--- config.mk ---
export PLATFORM = ihp-sg13g2
export DESIGN_NAME = stack_base_alu
export DESIGN_NICKNAME = d
export VERILOG_FILES = /design/src/rtl/stack_base_alu.sv
export SDC_FILE = /design/constraint.sdc
export NUM_CORES = 1
export LEC_CHECK = 0
export CAP_MARGIN = 20
export CORE_UTILIZATION = 37
export DETAILED_ROUTE_END_ITERATION = 8
export DONT_BUFFER_PORTS = 1
export GPL_ROUTABILITY_DRIVEN = 0
export MAX_ROUTING_LAYER = Metal4
export PLACE_DENSITY = 0.58
export SYNTH_ARGS = -nofsm -noshare
export SYNTH_HDL_FRONTEND = slang
export SYNTH_SLANG_ARGS = --single-unit
--- constraint.sdc ---
create_clock -name clk -period 3.7 [get_ports clk]
set_clock_uncertainty 0.2 [all_clocks]
set_input_delay 0.185 -clock clk [delete_from_list [all_inputs] [get_ports clk]]
set_output_delay 0.185 -clock clk [all_outputs]
set_load 0.05 [all_outputs]
--- src/rtl/stack_base_alu.sv ---
// stack_base_alu
//   LIFO stack of signed N-bit words with ADD/MUL on the top two entries.
//   One 3-bit opcode is executed per rising clock edge; results and popped
//   values appear on a registered output together with a signed-overflow flag.
//
// Ports:
//   clk          rising-edge clock
//   rst_n        asynchronous active-low reset
//   input_data   signed word written by PUSH
//   opcode       100 ADD, 101 MUL, 110 PUSH, 111 POP, anything else NOP
//   output_data  registered result / popped value
//   overflow     registered signed-overflow flag of the last arithmetic op
//   empty        high when the stack holds no entries
//   full         high when the stack holds DEPTH entries
module stack_base_alu #(
  parameter int N     = 8,
  parameter int DEPTH = 8
) (
  input  logic                clk,
  input  logic                rst_n,
  input  logic signed [N-1:0] input_data,
  input  logic        [2:0]   opcode,
  output logic signed [N-1:0] output_data,
  output logic                overflow,
  output logic                empty,
  output logic                full
);

  localparam int CW = $clog2(DEPTH + 1);
  localparam int IW = (DEPTH > 1) ? $clog2(DEPTH) : 1;

  localparam logic [2:0] OP_ADD  = 3'b100;
  localparam logic [2:0] OP_MUL  = 3'b101;
  localparam logic [2:0] OP_PUSH = 3'b110;
  localparam logic [2:0] OP_POP  = 3'b111;

  // Signed add overflows when both operands share a sign the sum does not.
  function automatic logic add_ovf(input logic signed [N-1:0] a,
                                   input logic signed [N-1:0] b,
                                   input logic signed [N-1:0] s);
    add_ovf = (a[N-1] == b[N-1]) && (s[N-1] != a[N-1]);
  endfunction

  // Product fits in N signed bits only if its upper N+1 bits are a pure sign
  // extension (all ones or all zeros).
  function automatic logic mul_ovf(input logic signed [2*N-1:0] p);
    mul_ovf = !((&p[2*N-1:N-1]) || (~|p[2*N-1:N-1]));
  endfunction

  logic signed [N-1:0]   mem_r [DEPTH];
  logic        [CW-1:0]  count_r;
  logic signed [N-1:0]   out_r;
  logic                  ovf_r;

  logic        [CW-1:0]  count_nxt_s;
  logic signed [N-1:0]   out_nxt_s;
  logic                  ovf_nxt_s;
  logic                  wr_en_s;
  logic        [CW-1:0]  top_cnt_s;
  logic        [CW-1:0]  sec_cnt_s;
  logic        [IW-1:0]  top_idx_s;
  logic        [IW-1:0]  sec_idx_s;
  logic        [IW-1:0]  wr_idx_s;
  logic signed [N-1:0]   top_s;
  logic signed [N-1:0]   second_s;
  logic signed [N-1:0]   sum_s;
  logic signed [2*N-1:0] prod_s;
  logic                  empty_s;
  logic                  full_s;
  logic                  two_s;

  assign empty_s = (count_r == CW'(0));
  assign full_s  = (count_r == CW'(DEPTH));
  assign two_s   = (count_r >= CW'(2));

  // Indices wrap when count is small; the reads are only used when guarded.
  assign top_cnt_s = count_r - CW'(1);
  assign sec_cnt_s = count_r - CW'(2);
  assign top_idx_s = top_cnt_s[IW-1:0];
  assign sec_idx_s = sec_cnt_s[IW-1:0];
  assign wr_idx_s  = count_r[IW-1:0];

  assign top_s    = mem_r[top_idx_s];
  assign second_s = mem_r[sec_idx_s];
  assign sum_s    = second_s + top_s;
  assign prod_s   = (2*N)'(second_s) * (2*N)'(top_s);

  // Next-state decode for count, output register, overflow flag and write.
  always_comb begin
    count_nxt_s = count_r;
    out_nxt_s   = out_r;
    ovf_nxt_s   = ovf_r;
    wr_en_s     = 1'b0;
    case (opcode)
      OP_ADD: begin
        if (two_s) begin
          out_nxt_s = sum_s;
          ovf_nxt_s = add_ovf(second_s, top_s, sum_s);
        end else begin
          ovf_nxt_s = 1'b0;
        end
      end
      OP_MUL: begin
        if (two_s) begin
          out_nxt_s = prod_s[N-1:0];
          ovf_nxt_s = mul_ovf(prod_s);
        end else begin
          ovf_nxt_s = 1'b0;
        end
      end
      OP_PUSH: begin
        ovf_nxt_s = 1'b0;
        if (!full_s) begin
          wr_en_s     = 1'b1;
          count_nxt_s = count_r + CW'(1);
        end else begin
          wr_en_s     = 1'b0;
        end
      end
      OP_POP: begin
        ovf_nxt_s = 1'b0;
        if (!empty_s) begin
          out_nxt_s   = top_s;
          count_nxt_s = top_cnt_s;
        end else begin
          count_nxt_s = count_r;
        end
      end
      // 000-011 and any X/Z opcode: hold everything.
      default: begin
        count_nxt_s = count_r;
        out_nxt_s   = out_r;
        ovf_nxt_s   = ovf_r;
      end
    endcase
  end

  // Control and output registers.
  always_ff @(posedge clk or negedge rst_n) begin
    if (!rst_n) begin
      count_r <= CW'(0);
      out_r   <= N'(0);
      ovf_r   <= 1'b0;
    end else begin
      count_r <= count_nxt_s;
      out_r   <= out_nxt_s;
      ovf_r   <= ovf_nxt_s;
    end
  end

  // Stack storage; cleared on reset, written only by an accepted PUSH.
  always_ff @(posedge clk or negedge rst_n) begin
    if (!rst_n) begin
      for (int i = 0; i < DEPTH; i++) begin
        mem_r[i] <= N'(0);
      end
    end else if (wr_en_s) begin
      mem_r[wr_idx_s] <= input_data;
    end else begin
      mem_r[wr_idx_s] <= mem_r[wr_idx_s];
    end
  end

  assign output_data = out_r;
  assign overflow    = ovf_r;
  assign empty       = empty_s;
  assign full        = full_s;

endmodule

After elaboration in Yosys (flattened, before gate mapping)
Index checks and enable logic that the tools add are counted.
Storage, ports and cells
  flip-flop bits (word level): 77
  input bits: 13
  output and inout bits: 11
  word-level logic and storage cells: 75
Operators by class
  $add $sub $neg: 4
  multiply operators: 1
  order comparisons: 5
  equality and inequality tests: 11
  mux-type cells: 26
  bitwise gates (word level): 3
  reduce and logical (&&, ||, !) cells: 14
Operators by type and width (number)
  $bwmux W64: 2
  $mux W8: 10
  $bmux W8 S3: 3
  $mux W64: 1
  $demux W8 S3: 1
  $pmux W8 S3: 1
  $mul A8 B8 Y16: 1
  $eq A3 B3 Y1 const B: 4
  $ge A4 B4 Y1 const B: 3
  $not A3 Y4: 3
  $reduce_and A9 Y1: 1
  $reduce_or A9 Y1: 1
  $add A8 B8 Y8: 1
  $mux W4: 2
  $ne A2 B2 Y1 const B: 4
  $pmux W4 S2: 1
  $reduce_bool A3 Y1: 2
  $add A4 B1 Y4 const B: 1
  $eq A4 B4 Y1 const B: 1
  $ge A4 B2 Y1 const B: 1
  $logic_not A4 Y1: 1
  $lt A4 B1 Y1 const B: 1
  $mux W1: 4
  $reduce_and A4 Y1: 1
  other kinds (11): 13

Longest topological paths before layout
Gate-level depths: netlist of run 1.
  depth after elaboration: 12
  gate-level depth with buffers: 26
  gate-level depth less buffers: 20

Worst setup path before layout of run 1
No wires, ideal clock.
  kind: register to register
  from: register count_r[1]
  to: register ovf_r (netlist: overflow)
  setup time: 137 ps
  arrival time: 3220 ps
  required time: 3363 ps
  path slack: 143 ps
  cell stages (with the launch flop): 25
  path buffers: 4
  clock period less this slack: 3557 ps
  cells stage by stage: dfrbpq_1 buf_8 buf_16 buf_4 mux4_1 mux2_1 buf_2 nand2b_1 o21ai_1 a22oi_1 xnor2_1 xnor2_1 xnor2_1 xnor2_1 xnor2_1 nand3b_1 a22oi_1 o21ai_1 a221oi_1 nand3b_1 mux2_1 nor4_2 xor2_1 nor2b_1 a221oi_1
Between the ends
  cells in the longest elaborated chain, start to end: 12
  elaborated cells between the ends (all ways): 24
  those cells by class: add/sub: 3; mul: 1; order compare: 1; eq/ne: 2; mux: 9; bitwise: 2; reduce/logical: 6
RTL lines
  start, declared: RTL line 51  | logic [CW-1:0] count_r;
  start signal, assigned: RTL line 145  | count_r <= count_nxt_s;
  $sub A4 B1 Y4 / $sub A3 B2 Y3 (equally long branches): RTL line 77, 78
  $not A3 Y4, on equally long branches: RTL line 83, 84
  $bmux W8 S3, on equally long branches: RTL line 83, 84
  $mux W8, on equally long branches (2 in a row): RTL line 83, 84
  $mul A8 B8 Y16: RTL line 86  | assign prod_s = (2*N)'(second_s) * (2*N)'(top_s);
  $reduce_or A9 Y1: RTL line 47  | mul_ovf = !((&p[2*N-1:N-1]) || (~|p[2*N-1:N-1]));
  $logic_not A1 Y1: RTL line 47
  $logic_or A1 B1 Y1: RTL line 47
  $logic_not A1 Y1: RTL line 47
  $mux W1: RTL line 104  | if (two_s) begin
  $pmux W1 S3 *: RTL line 94  | case (opcode)
  end signal, assigned: RTL line 147  | ovf_r <= ovf_nxt_s;
  end, declared: RTL line 53  | logic ovf_r;
Mark *: on every way between the ends. The rest lies on a longest branch, timed or not. The select of a mux whose other input is x is not followed.
A chain may end at the register's enable or synchronous reset.

Final worst setup path of run 1
Same ends and word-level chain as after synthesis.

==> results.json, run 1 <==
{
  "outcome": "finished, violations left",
  "violations": "fanout limit",
  "grt_util_metal2": 0.191,
  "clock-sinks": 77,
  "dp_cells": 1104,
  "yosysWarnings": 1,
  "netlist_area_sq_um": 14900,
  "ys_ff_latch": 77,
  "max-slew-margin-rel": 0.696,
  "gr-total-overflow": 0,
  "clk_latency_ns": 0.30,
  "io_pins": 24,
  "synth_comb_area_leader": "simple AND/OR/NAND/NOR gates",
  "rsz0062_at_grt": "true",
  "synth_area_leader_cell": "dfrbpq_1",
  "tapCellCount": 0,
  "synth_area_leaders": "dfrbpq_1 (25%), mux2_1 (13%), mux4_1 (9.4%)",
  "io_buffers": 0,
  "endpoint_kind": "register",
  "final-setup-viol-count": 0,
  "fin_cells": 1218,
  "hold_path_class": "in -> reg",
  "nNetsFinal": 1230,
  "diodes": 0,
  "route.vias.total": 7910,
  "cts_buffers": 17,
  "cts_tree": "done",
  "muxShareOfSynthArea": 0.221,
  "antenna_found_initial": 0,
  "num_rows": 52,
  "start_util": 0.379,
  "die_y_um": 236,
  "hold_violations": 0,
  "dp_hpwl_mm": 24.8,
  "tightest_slew_ns": 0.763,
  "drv_fanout": 1,
  "placed_cell_area_sq_um": 15500,
  "fin_crit_sh": 0.999,
  "finalInstanceArea_sq_um": 17300,
  "critPathKind": "reg -> reg",
  "avgSynthCellArea_sq_um": 14.9,
  "yosys.area_share.simple": 0.222,
  "clk_pin_slew_worst_paths_ns": 0.03,
  "busiest_layer": "Metal2",
  "syn_inst": 1004,
  "grt_use_total": 0.105,
  "cp_max_fo": 8,
  "root_buffer": "buf_8",
  "metal4_usage": 0.000391,
  "layout_commonest_cell": "buf_1",
  "chipWidth_um": 236,
  "ant_nets": 0,
  "grt_util_metal3": 0.120,
  "synth.top_cell.area_share": 0.253,
  "grt_max_degree": 78,
  "grt_pass1_vias": 7621,
  "synth_flop_cell": "dfrbpq_1",
  "slew_viol_final": 0,
  "synth_compound_area_frac": 0.136,
  "critPathLaunchType": "register",
  "drive_gt1_frac": 0.0944,
  "avgViaCountPerCell": 6.49,
  "core_sq_um": 39300,
  "synth_xor_xnor_area_share": 0.0963,
  "post-route-min-period_ns": 3.70,
  "cap_violations": 0,
  "final_cell_mix": "buf_1 (208), mux2_1 (100), nor2_1 (90), xnor2_1 (83), o21ai_1 (79)",
  "grt_pass1_wl_mm": 49.4,
  "fp.dieArea_sq_um": 55600,
  "cts_buffer_depth": 2,
  "setup_tns_ns": 0,
  "cp.arrival_ns": 3.67,
  "synth_cell_types": 39,
  "wl_per_cell_um": 27.1,
  "first_pass_iters": 4,
  "area_growth_pct": 15.9,
  "synth_fp_nets": 1017,
  "drcViolationCount": 0,
  "yosysSeqAreaShare": 0.253,
  "max_freq_mhz": 270,
  "routed_wl_mm": 33.0,
  "crit_required_ns": 3.67,
  "cts_htree_levels": 4,
  "initialDrtViolationCount": 423
}
-- final timing paths --
kind                            startpoint  cells after the start        endpoint  slack [ns]
worst max-delay path            count_r[1]                     24        overflow       0.003
worst min-delay path             opcode[0]                      3  output_data[2]        0.03
worst max register to register  count_r[1]                     24        overflow       0.003
worst min register to register  count_r[3]                      1      count_r[3]        0.13
max in group asynchronous            rst_n                      5       mem_r[16]        2.07
min in group asynchronous            rst_n                      2        overflow        0.41
-- logic make-up (layout without fill, tap and decap cells) --
logic type,after synthesis,count (layout)
and+or+nand+nor,378,378
muxes,141,141
buffers and inverters,107,321
xor gates and xnor gates,99,99
DFF,77,77
AOI/OAI and AO/OA,202,202
-- flip-flops by register name, summed over array words and instances, names as in the netlist --
register,flops
count_r,4
output_data,8
overflow,1
mem_r,64
-- cells in the mapped netlist (all sizes together) (16+ instances only) --
cell / instances
mux2: 104
a22oi: 20
buf: 82
nand2b: 32
nand3: 39
and2: 30
nor3: 33
xnor2: 83
a221oi: 17
mux4: 37
nand2: 74
o21ai: 79
dfrbpq: 77
nor2: 98
a21oi: 68
inv: 25
a21o: 18
nor2b: 19
xor2: 16
-- area by class of cell --
class | instances | area [sq um]
Clock buffer | 17 | 749
Multi-Input combinational cell | 820 | 10200
Clock inverter | 3 | 16.3
Timing Repair Buffer | 276 | 2420
Sequential cell | 77 | 3780
Inverter | 25 | 143
Fill cell | 2437 | 22000
-- stage by stage --
step	hold slack [ns]	util	setup slack, ns
after CTS	0.000205	0.426	0.000400
after global placement	0.111	0.394	-0.0198
final	0.0293	0.440	0.00313
after detailed placement	0.123	0.394	-0.0766
after floorplan	0.0820	-	0.143
after global routing	0.0265	0.440	-0.227
-- worst max-delay path, stage by stage (launching register included) --
cell      delay [ns]
dfrbpq_2        0.22
buf_8           0.10
o21ai_1         0.17
buf_2           0.15
a22oi_1         0.08
nor2b_2         0.13
buf_1           0.15
nor3_2          0.14
xor2_1          0.15
xnor2_1         0.16
and3_1          0.21
nor3_1          0.07
o21ai_1         0.13
xnor2_1         0.12
xnor2_1         0.10
buf_2           0.10
nor2_2          0.08
o21ai_1         0.09
a221oi_1        0.23
nand3b_1        0.15
mux2_1          0.18
nor4_2          0.13
xor2_1          0.14
nor2b_1         0.12
a221oi_1        0.08
-- repair_timing --
item                       CTS  global route
pin swaps                   30            45
hold buffers                 6             3
setup buffers               38            33
setup endpoints to repair    1             1
hold endpoints to repair    89            11
gates resized for setup     27            28
-- metal layers --
metal | up-vias | part of all wire | wire [um]
Metal5 | - | 0 | 0
Metal4 | 0 | 0.032 | 1070
Metal3 | 188 | 0.44 | 14500
Metal2 | 3644 | 0.53 | 17500
Metal1 | 4078 | - | -
Power of run 1 is not shown: default switching activity piles up to over one toggle a cycle in this logic, so the estimate is an artifact.
==> run 2, diff against run 1 <==
REMOVE_ABC_BUFFERS = 1   (was unset)
==> results.json, run 2 (synthesis gave the netlist of run 1 again) <==
{
  "outcome": "finished, violations left",
  "violations": "hold timing, fanout limit, setup timing",
  "wl_metal3_mm": 15.6,
  "num_rows": 52,
  "crit_path_max_incr_delay_ns": 0.22,
  "hold_violations": 1,
  "hold_depth": 4,
  "area_growth_pct": 21.7,
  "cpMaxStageDelayCell": "dfrbpq_2",
  "placed_cell_area_sq_um": 16600,
  "post-route-min-period_ns": 3.90,
  "grt_max_degree": 78,
  "final-setup-viol-count": 1,
  "critPathLaunchType": "register",
  "io_pins": 24,
  "cts_tree": "done",
  "io_buffers": 0,
  "fp.dieArea_sq_um": 55600,
  "grt_pass1_wl_mm": 54.0,
  "largest_reg_flops": 64,
  "chipWidth_um": 236,
  "nNetsFinal": 1327,
  "cap_violations": 0,
  "die_y_um": 236,
  "tightest_slew_ns": 0.735,
  "gr-total-overflow": 0,
  "start_util": 0.379,
  "max_freq_mhz": 256,
  "route.vias.total": 8286,
  "avgViaCountPerCell": 6.30,
  "finalInstanceArea_sq_um": 18200,
  "drive_gt1_frac": 0.0973,
  "worst_path_most_repeated_cell": "buf_1",
  "wl_metal2_mm": 18.4,
  "dp_hpwl_mm": 26.5,
  "grt_pass1_vias": 8119,
  "grt_use_total": 0.115,
  "cts_buffers": 17,
  "clk_latency_ns": 0.31,
  "finalWorstSetupSlack_ns": -0.200,
  "clock-sinks": 77,
  "diodes": 0,
  "fin_crit_sh": 1.05,
  "slew_viol_final": 0,
  "antenna_found_initial": 0,
  "rsz0062_at_grt": "true",
  "drv_fanout": 1,
  "wl_per_cell_um": 26.8,
  "cts_htree_levels": 4,
  "critPathKind": "reg -> reg",
  "cp.arrival_ns": 3.87,
  "endpoint_kind": "register",
  "r2r_cells": 31,
  "first_pass_iters": 4,
  "cp_max_fo": 6,
  "root_buffer": "buf_8",
  "ant_nets": 0,
  "crit_required_ns": 3.67,
  "layout_commonest_cell": "buf_1",
  "clk_pin_slew_worst_paths_ns": 0.03,
  "wl_metal4_mm": 1.31,
  "max-slew-margin-rel": 0.707,
  "whs_ns": -0.00176,
  "initialDrtViolationCount": 521,
  "core_sq_um": 39300,
  "routed_wl_mm": 35.3,
  "drcViolationCount": 0,
  "cts_buffer_depth": 2,
  "hold_path_class": "in -> reg",
  "regMostFlops": "mem_r",
  "tapCellCount": 0,
  "final_cell_mix": "buf_1 (291), mux2_1 (100), nor2_1 (91), xnor2_1 (83), o21ai_1 (79)"
}
==> run 2: area by class of cell <==
class / count / area [sq um]
Clock buffer: 17 / 749
Fill cell: 2379 / 21200
Sequential cell: 77 / 3780
Timing Repair Buffer: 373 / 3300
Inverter: 25 / 140
Multi-Input combinational cell: 820 / 10200
Clock inverter: 3 / 16.3
==> run 2: final timing paths <==
path,start,to,slack [ns]
setup / recovery,count_r[1],overflow,-0.20
hold / removal,opcode[0],output_data[4],-0.002
setup reg to reg,count_r[1],overflow,-0.20
hold reg to reg,count_r[3],count_r[3],0.12
max in group asynchronous,rst_n,mem_r[30],2.05
min in group asynchronous,rst_n,count_r[1],0.53
==> run 2: routing by layer <==
| layer | part of all wire | up-vias | global-route usage |
|---|---|---|---|
| Metal5 | 0 | - | - |
| Metal3 | 0.44 | 223 | 0.132 |
| Metal2 | 0.52 | 3796 | 0.204 |
| Metal1 | - | 4267 | - |
| Metal4 | 0.037 | 0 | 0.00227 |
==> run 2: what timing repair did <==
action / CTS / global route
resized for setup: 22 / 16
setup endpoints to repair: 1 / 2
hold buffers: 5 / 1
endpoints found under the hold margin: 85 / 2
setup buffers: 32 / 32
pin swaps: 23 / 36
==> run 2: worst max-delay path, delay by kind of cell (launching register included) <==
family	cells	cell delay [ns]
and+or+nand+nor	6	0.63
DFF	1	0.22
xor gates and xnor gates	6	0.89
buffers and inverters	15	1.23
muxes	2	0.35
AOI/OAI and AO/OA	2	0.22
==> run 2: per-stage QoR <==
step / worst slack (ns) / TNS, ns / util / cells
after detailed placement: -0.202 / -0.202 / 0.421 / 1215
after floorplan: -1.42 / -2.69 / - / 922
after global placement: -0.154 / -0.154 / 0.421 / 1214
final: -0.200 / -0.200 / 0.461 / 1315
after global routing: -0.532 / -0.754 / 0.461 / 1315
after CTS: -0.0674 / -0.0674 / 0.451 / 1272
Power of run 2 is left out for the same reason.
==> run 3, diff against run 2 <==
CTS_BUF_LIST = sg13g2_buf_8   (was unset)
==> results.json, run 3 (synthesis gave the netlist of run 1 again) <==
{
  "pre_cts_slack_ns": -0.202,
  "cpMaxStageDelayCell": "dfrbpq_2",
  "critPathKind": "reg -> reg",
  "endpoint_kind": "register",
  "cts_tree": "done",
  "critPathLaunchType": "register",
  "final-setup-viol-count": 2,
  "ff_latch_area_sq_um": 3780,
  "fillers": 2438,
  "crit_required_ns": 3.60,
  "hold_path_class": "in -> reg",
  "start_util": 0.379,
  "setup_tns_ns": -0.137,
  "diodes": 0,
  "final_cell_mix": "buf_1 (285), mux2_1 (100), nor2_1 (92), xnor2_1 (83), o21ai_1 (79)",
  "initialDrtViolationCount": 505,
  "regMostFlops": "mem_r",
  "multi_input_area_sq_um": 10200,
  "drive_gt1_frac": 0.0936,
  "crit_buf_inv": 16,
  "post-route-min-period_ns": 3.80,
  "cts_htree_levels": 4,
  "num_rows": 52,
  "cap_violations": 0,
  "violations": "hold timing, fanout limit, setup timing",
  "antenna_found_initial": 0,
  "routed_wl_mm": 34.8,
  "die_y_um": 236,
  "whs_ns": -0.00107,
  "grt_use_total": 0.113,
  "core_sq_um": 39300,
  "ant_nets": 0,
  "cp_top_family": "buffers and inverters",
  "nNetsFinal": 1315,
  "gr-total-overflow": 0,
  "outcome": "finished, violations left",
  "wl_metal3_mm": 15.4,
  "tightest_slew_ns": 0.804,
  "rsz0062_at_grt": "true",
  "hold_violations": 1,
  "cp.arrival_ns": 3.70,
  "dp_hpwl_mm": 26.5,
  "max-slew-margin-rel": 0.679,
  "root_buffer": "buf_8",
  "layout_commonest_cell": "buf_1",
  "io_buffers": 0,
  "max_freq_mhz": 263,
  "clk_pin_slew_worst_paths_ns": 0.04,
  "first_pass_iters": 6,
  "route.vias.total": 8139,
  "cp_max_fo": 8,
  "cts_buffer_depth": 2,
  "area_growth_pct": 18.3,
  "finalWorstSetupSlack_ns": -0.100,
  "io_pins": 24,
  "wl_metal2_mm": 18.0,
  "grt_pass1_wl_mm": 53.1,
  "fin_crit_sh": 1.03,
  "grt_pass1_vias": 8030,
  "cts_buffers": 17,
  "worst_path_most_repeated_cell": "buf_1",
  "drv_fanout": 1,
  "slew_viol_final": 0,
  "largest_reg_flops": 64,
  "chipWidth_um": 236,
  "grt_max_degree": 78,
  "clk_latency_ns": 0.24,
  "wl_metal4_mm": 1.26,
  "fp.dieArea_sq_um": 55600,
  "tapCellCount": 0,
  "clock-sinks": 77,
  "avgViaCountPerCell": 6.25,
  "drcViolationCount": 0,
  "crit_path_max_incr_delay_ns": 0.22,
  "wl_per_cell_um": 26.7
}
run 3: cell count changes in the layout (fill, tap and decap cells not counted), sizes merged:
cell         delta
buf             -8
dlygate4sd3     -4
run 3: metal layers:
metal / vias to the layer above / share of wire / global-route usage
Metal1: 4240 / - / -
Metal2: 3710 / 0.52 / 0.199
Metal3: 189 / 0.44 / 0.132
Metal4: 0 / 0.036 / 0.00180
Metal5: - / 0 / -
run 3: area by class of cell:
class / count / area share
Multi-Input combinational cell: 820 / 0.575
Clock inverter: 3 / 0.000925
Clock buffer: 17 / 0.0227
Inverter: 25 / 0.00791
Sequential cell: 77 / 0.214
Timing Repair Buffer: 361 / 0.179
run 3: timing repair:
item / 4_1_cts / 5_1_grt
resized for setup: 21 / 7
hold endpoints to repair: 80 / 0
setup buffers: 31 / 23
endpoints found under the setup margin: 1 / 2
hold buffers: 2 / 0
pin swaps: 25 / 30
run 3: worst paths after layout:
kind	depth (start not counted)	from	slack (ns)	end
hold reg to reg	1	count_r[3]	0.12	count_r[3]
min in group asynchronous	3	rst_n	0.63	count_r[1]
hold / removal	3	opcode[1]	-0.001	output_data[2]
setup / recovery	33	count_r[0]	-0.10	overflow
max in group asynchronous	5	rst_n	1.94	mem_r[38]
setup reg to reg	33	count_r[0]	-0.10	overflow
run 3: tightest hold or removal path, cell delays in order:
cell      delay [ns]
nor2_1          0.04
a221oi_1        0.10
a21oi_1         0.07
run 3: stage by stage:
| stage | utilization | cell area [sq um] | cells | hold WS [ns] |
|---|---|---|---|---|
| 2_1_floorplan | - | 14000 | 922 | 0.0820 |
| 3_3_place_gp | 0.421 | 16500 | 1214 | 0.109 |
| 3_5_place_dp | 0.421 | 16600 | 1215 | 0.113 |
| 4_1_cts | 0.441 | 17300 | 1268 | 0.00397 |
| 5_1_grt | 0.449 | 17700 | 1303 | 0.0238 |
| 6_report | 0.449 | 17700 | 1303 | -0.00107 |
Power of run 3 is left out for the same reason.
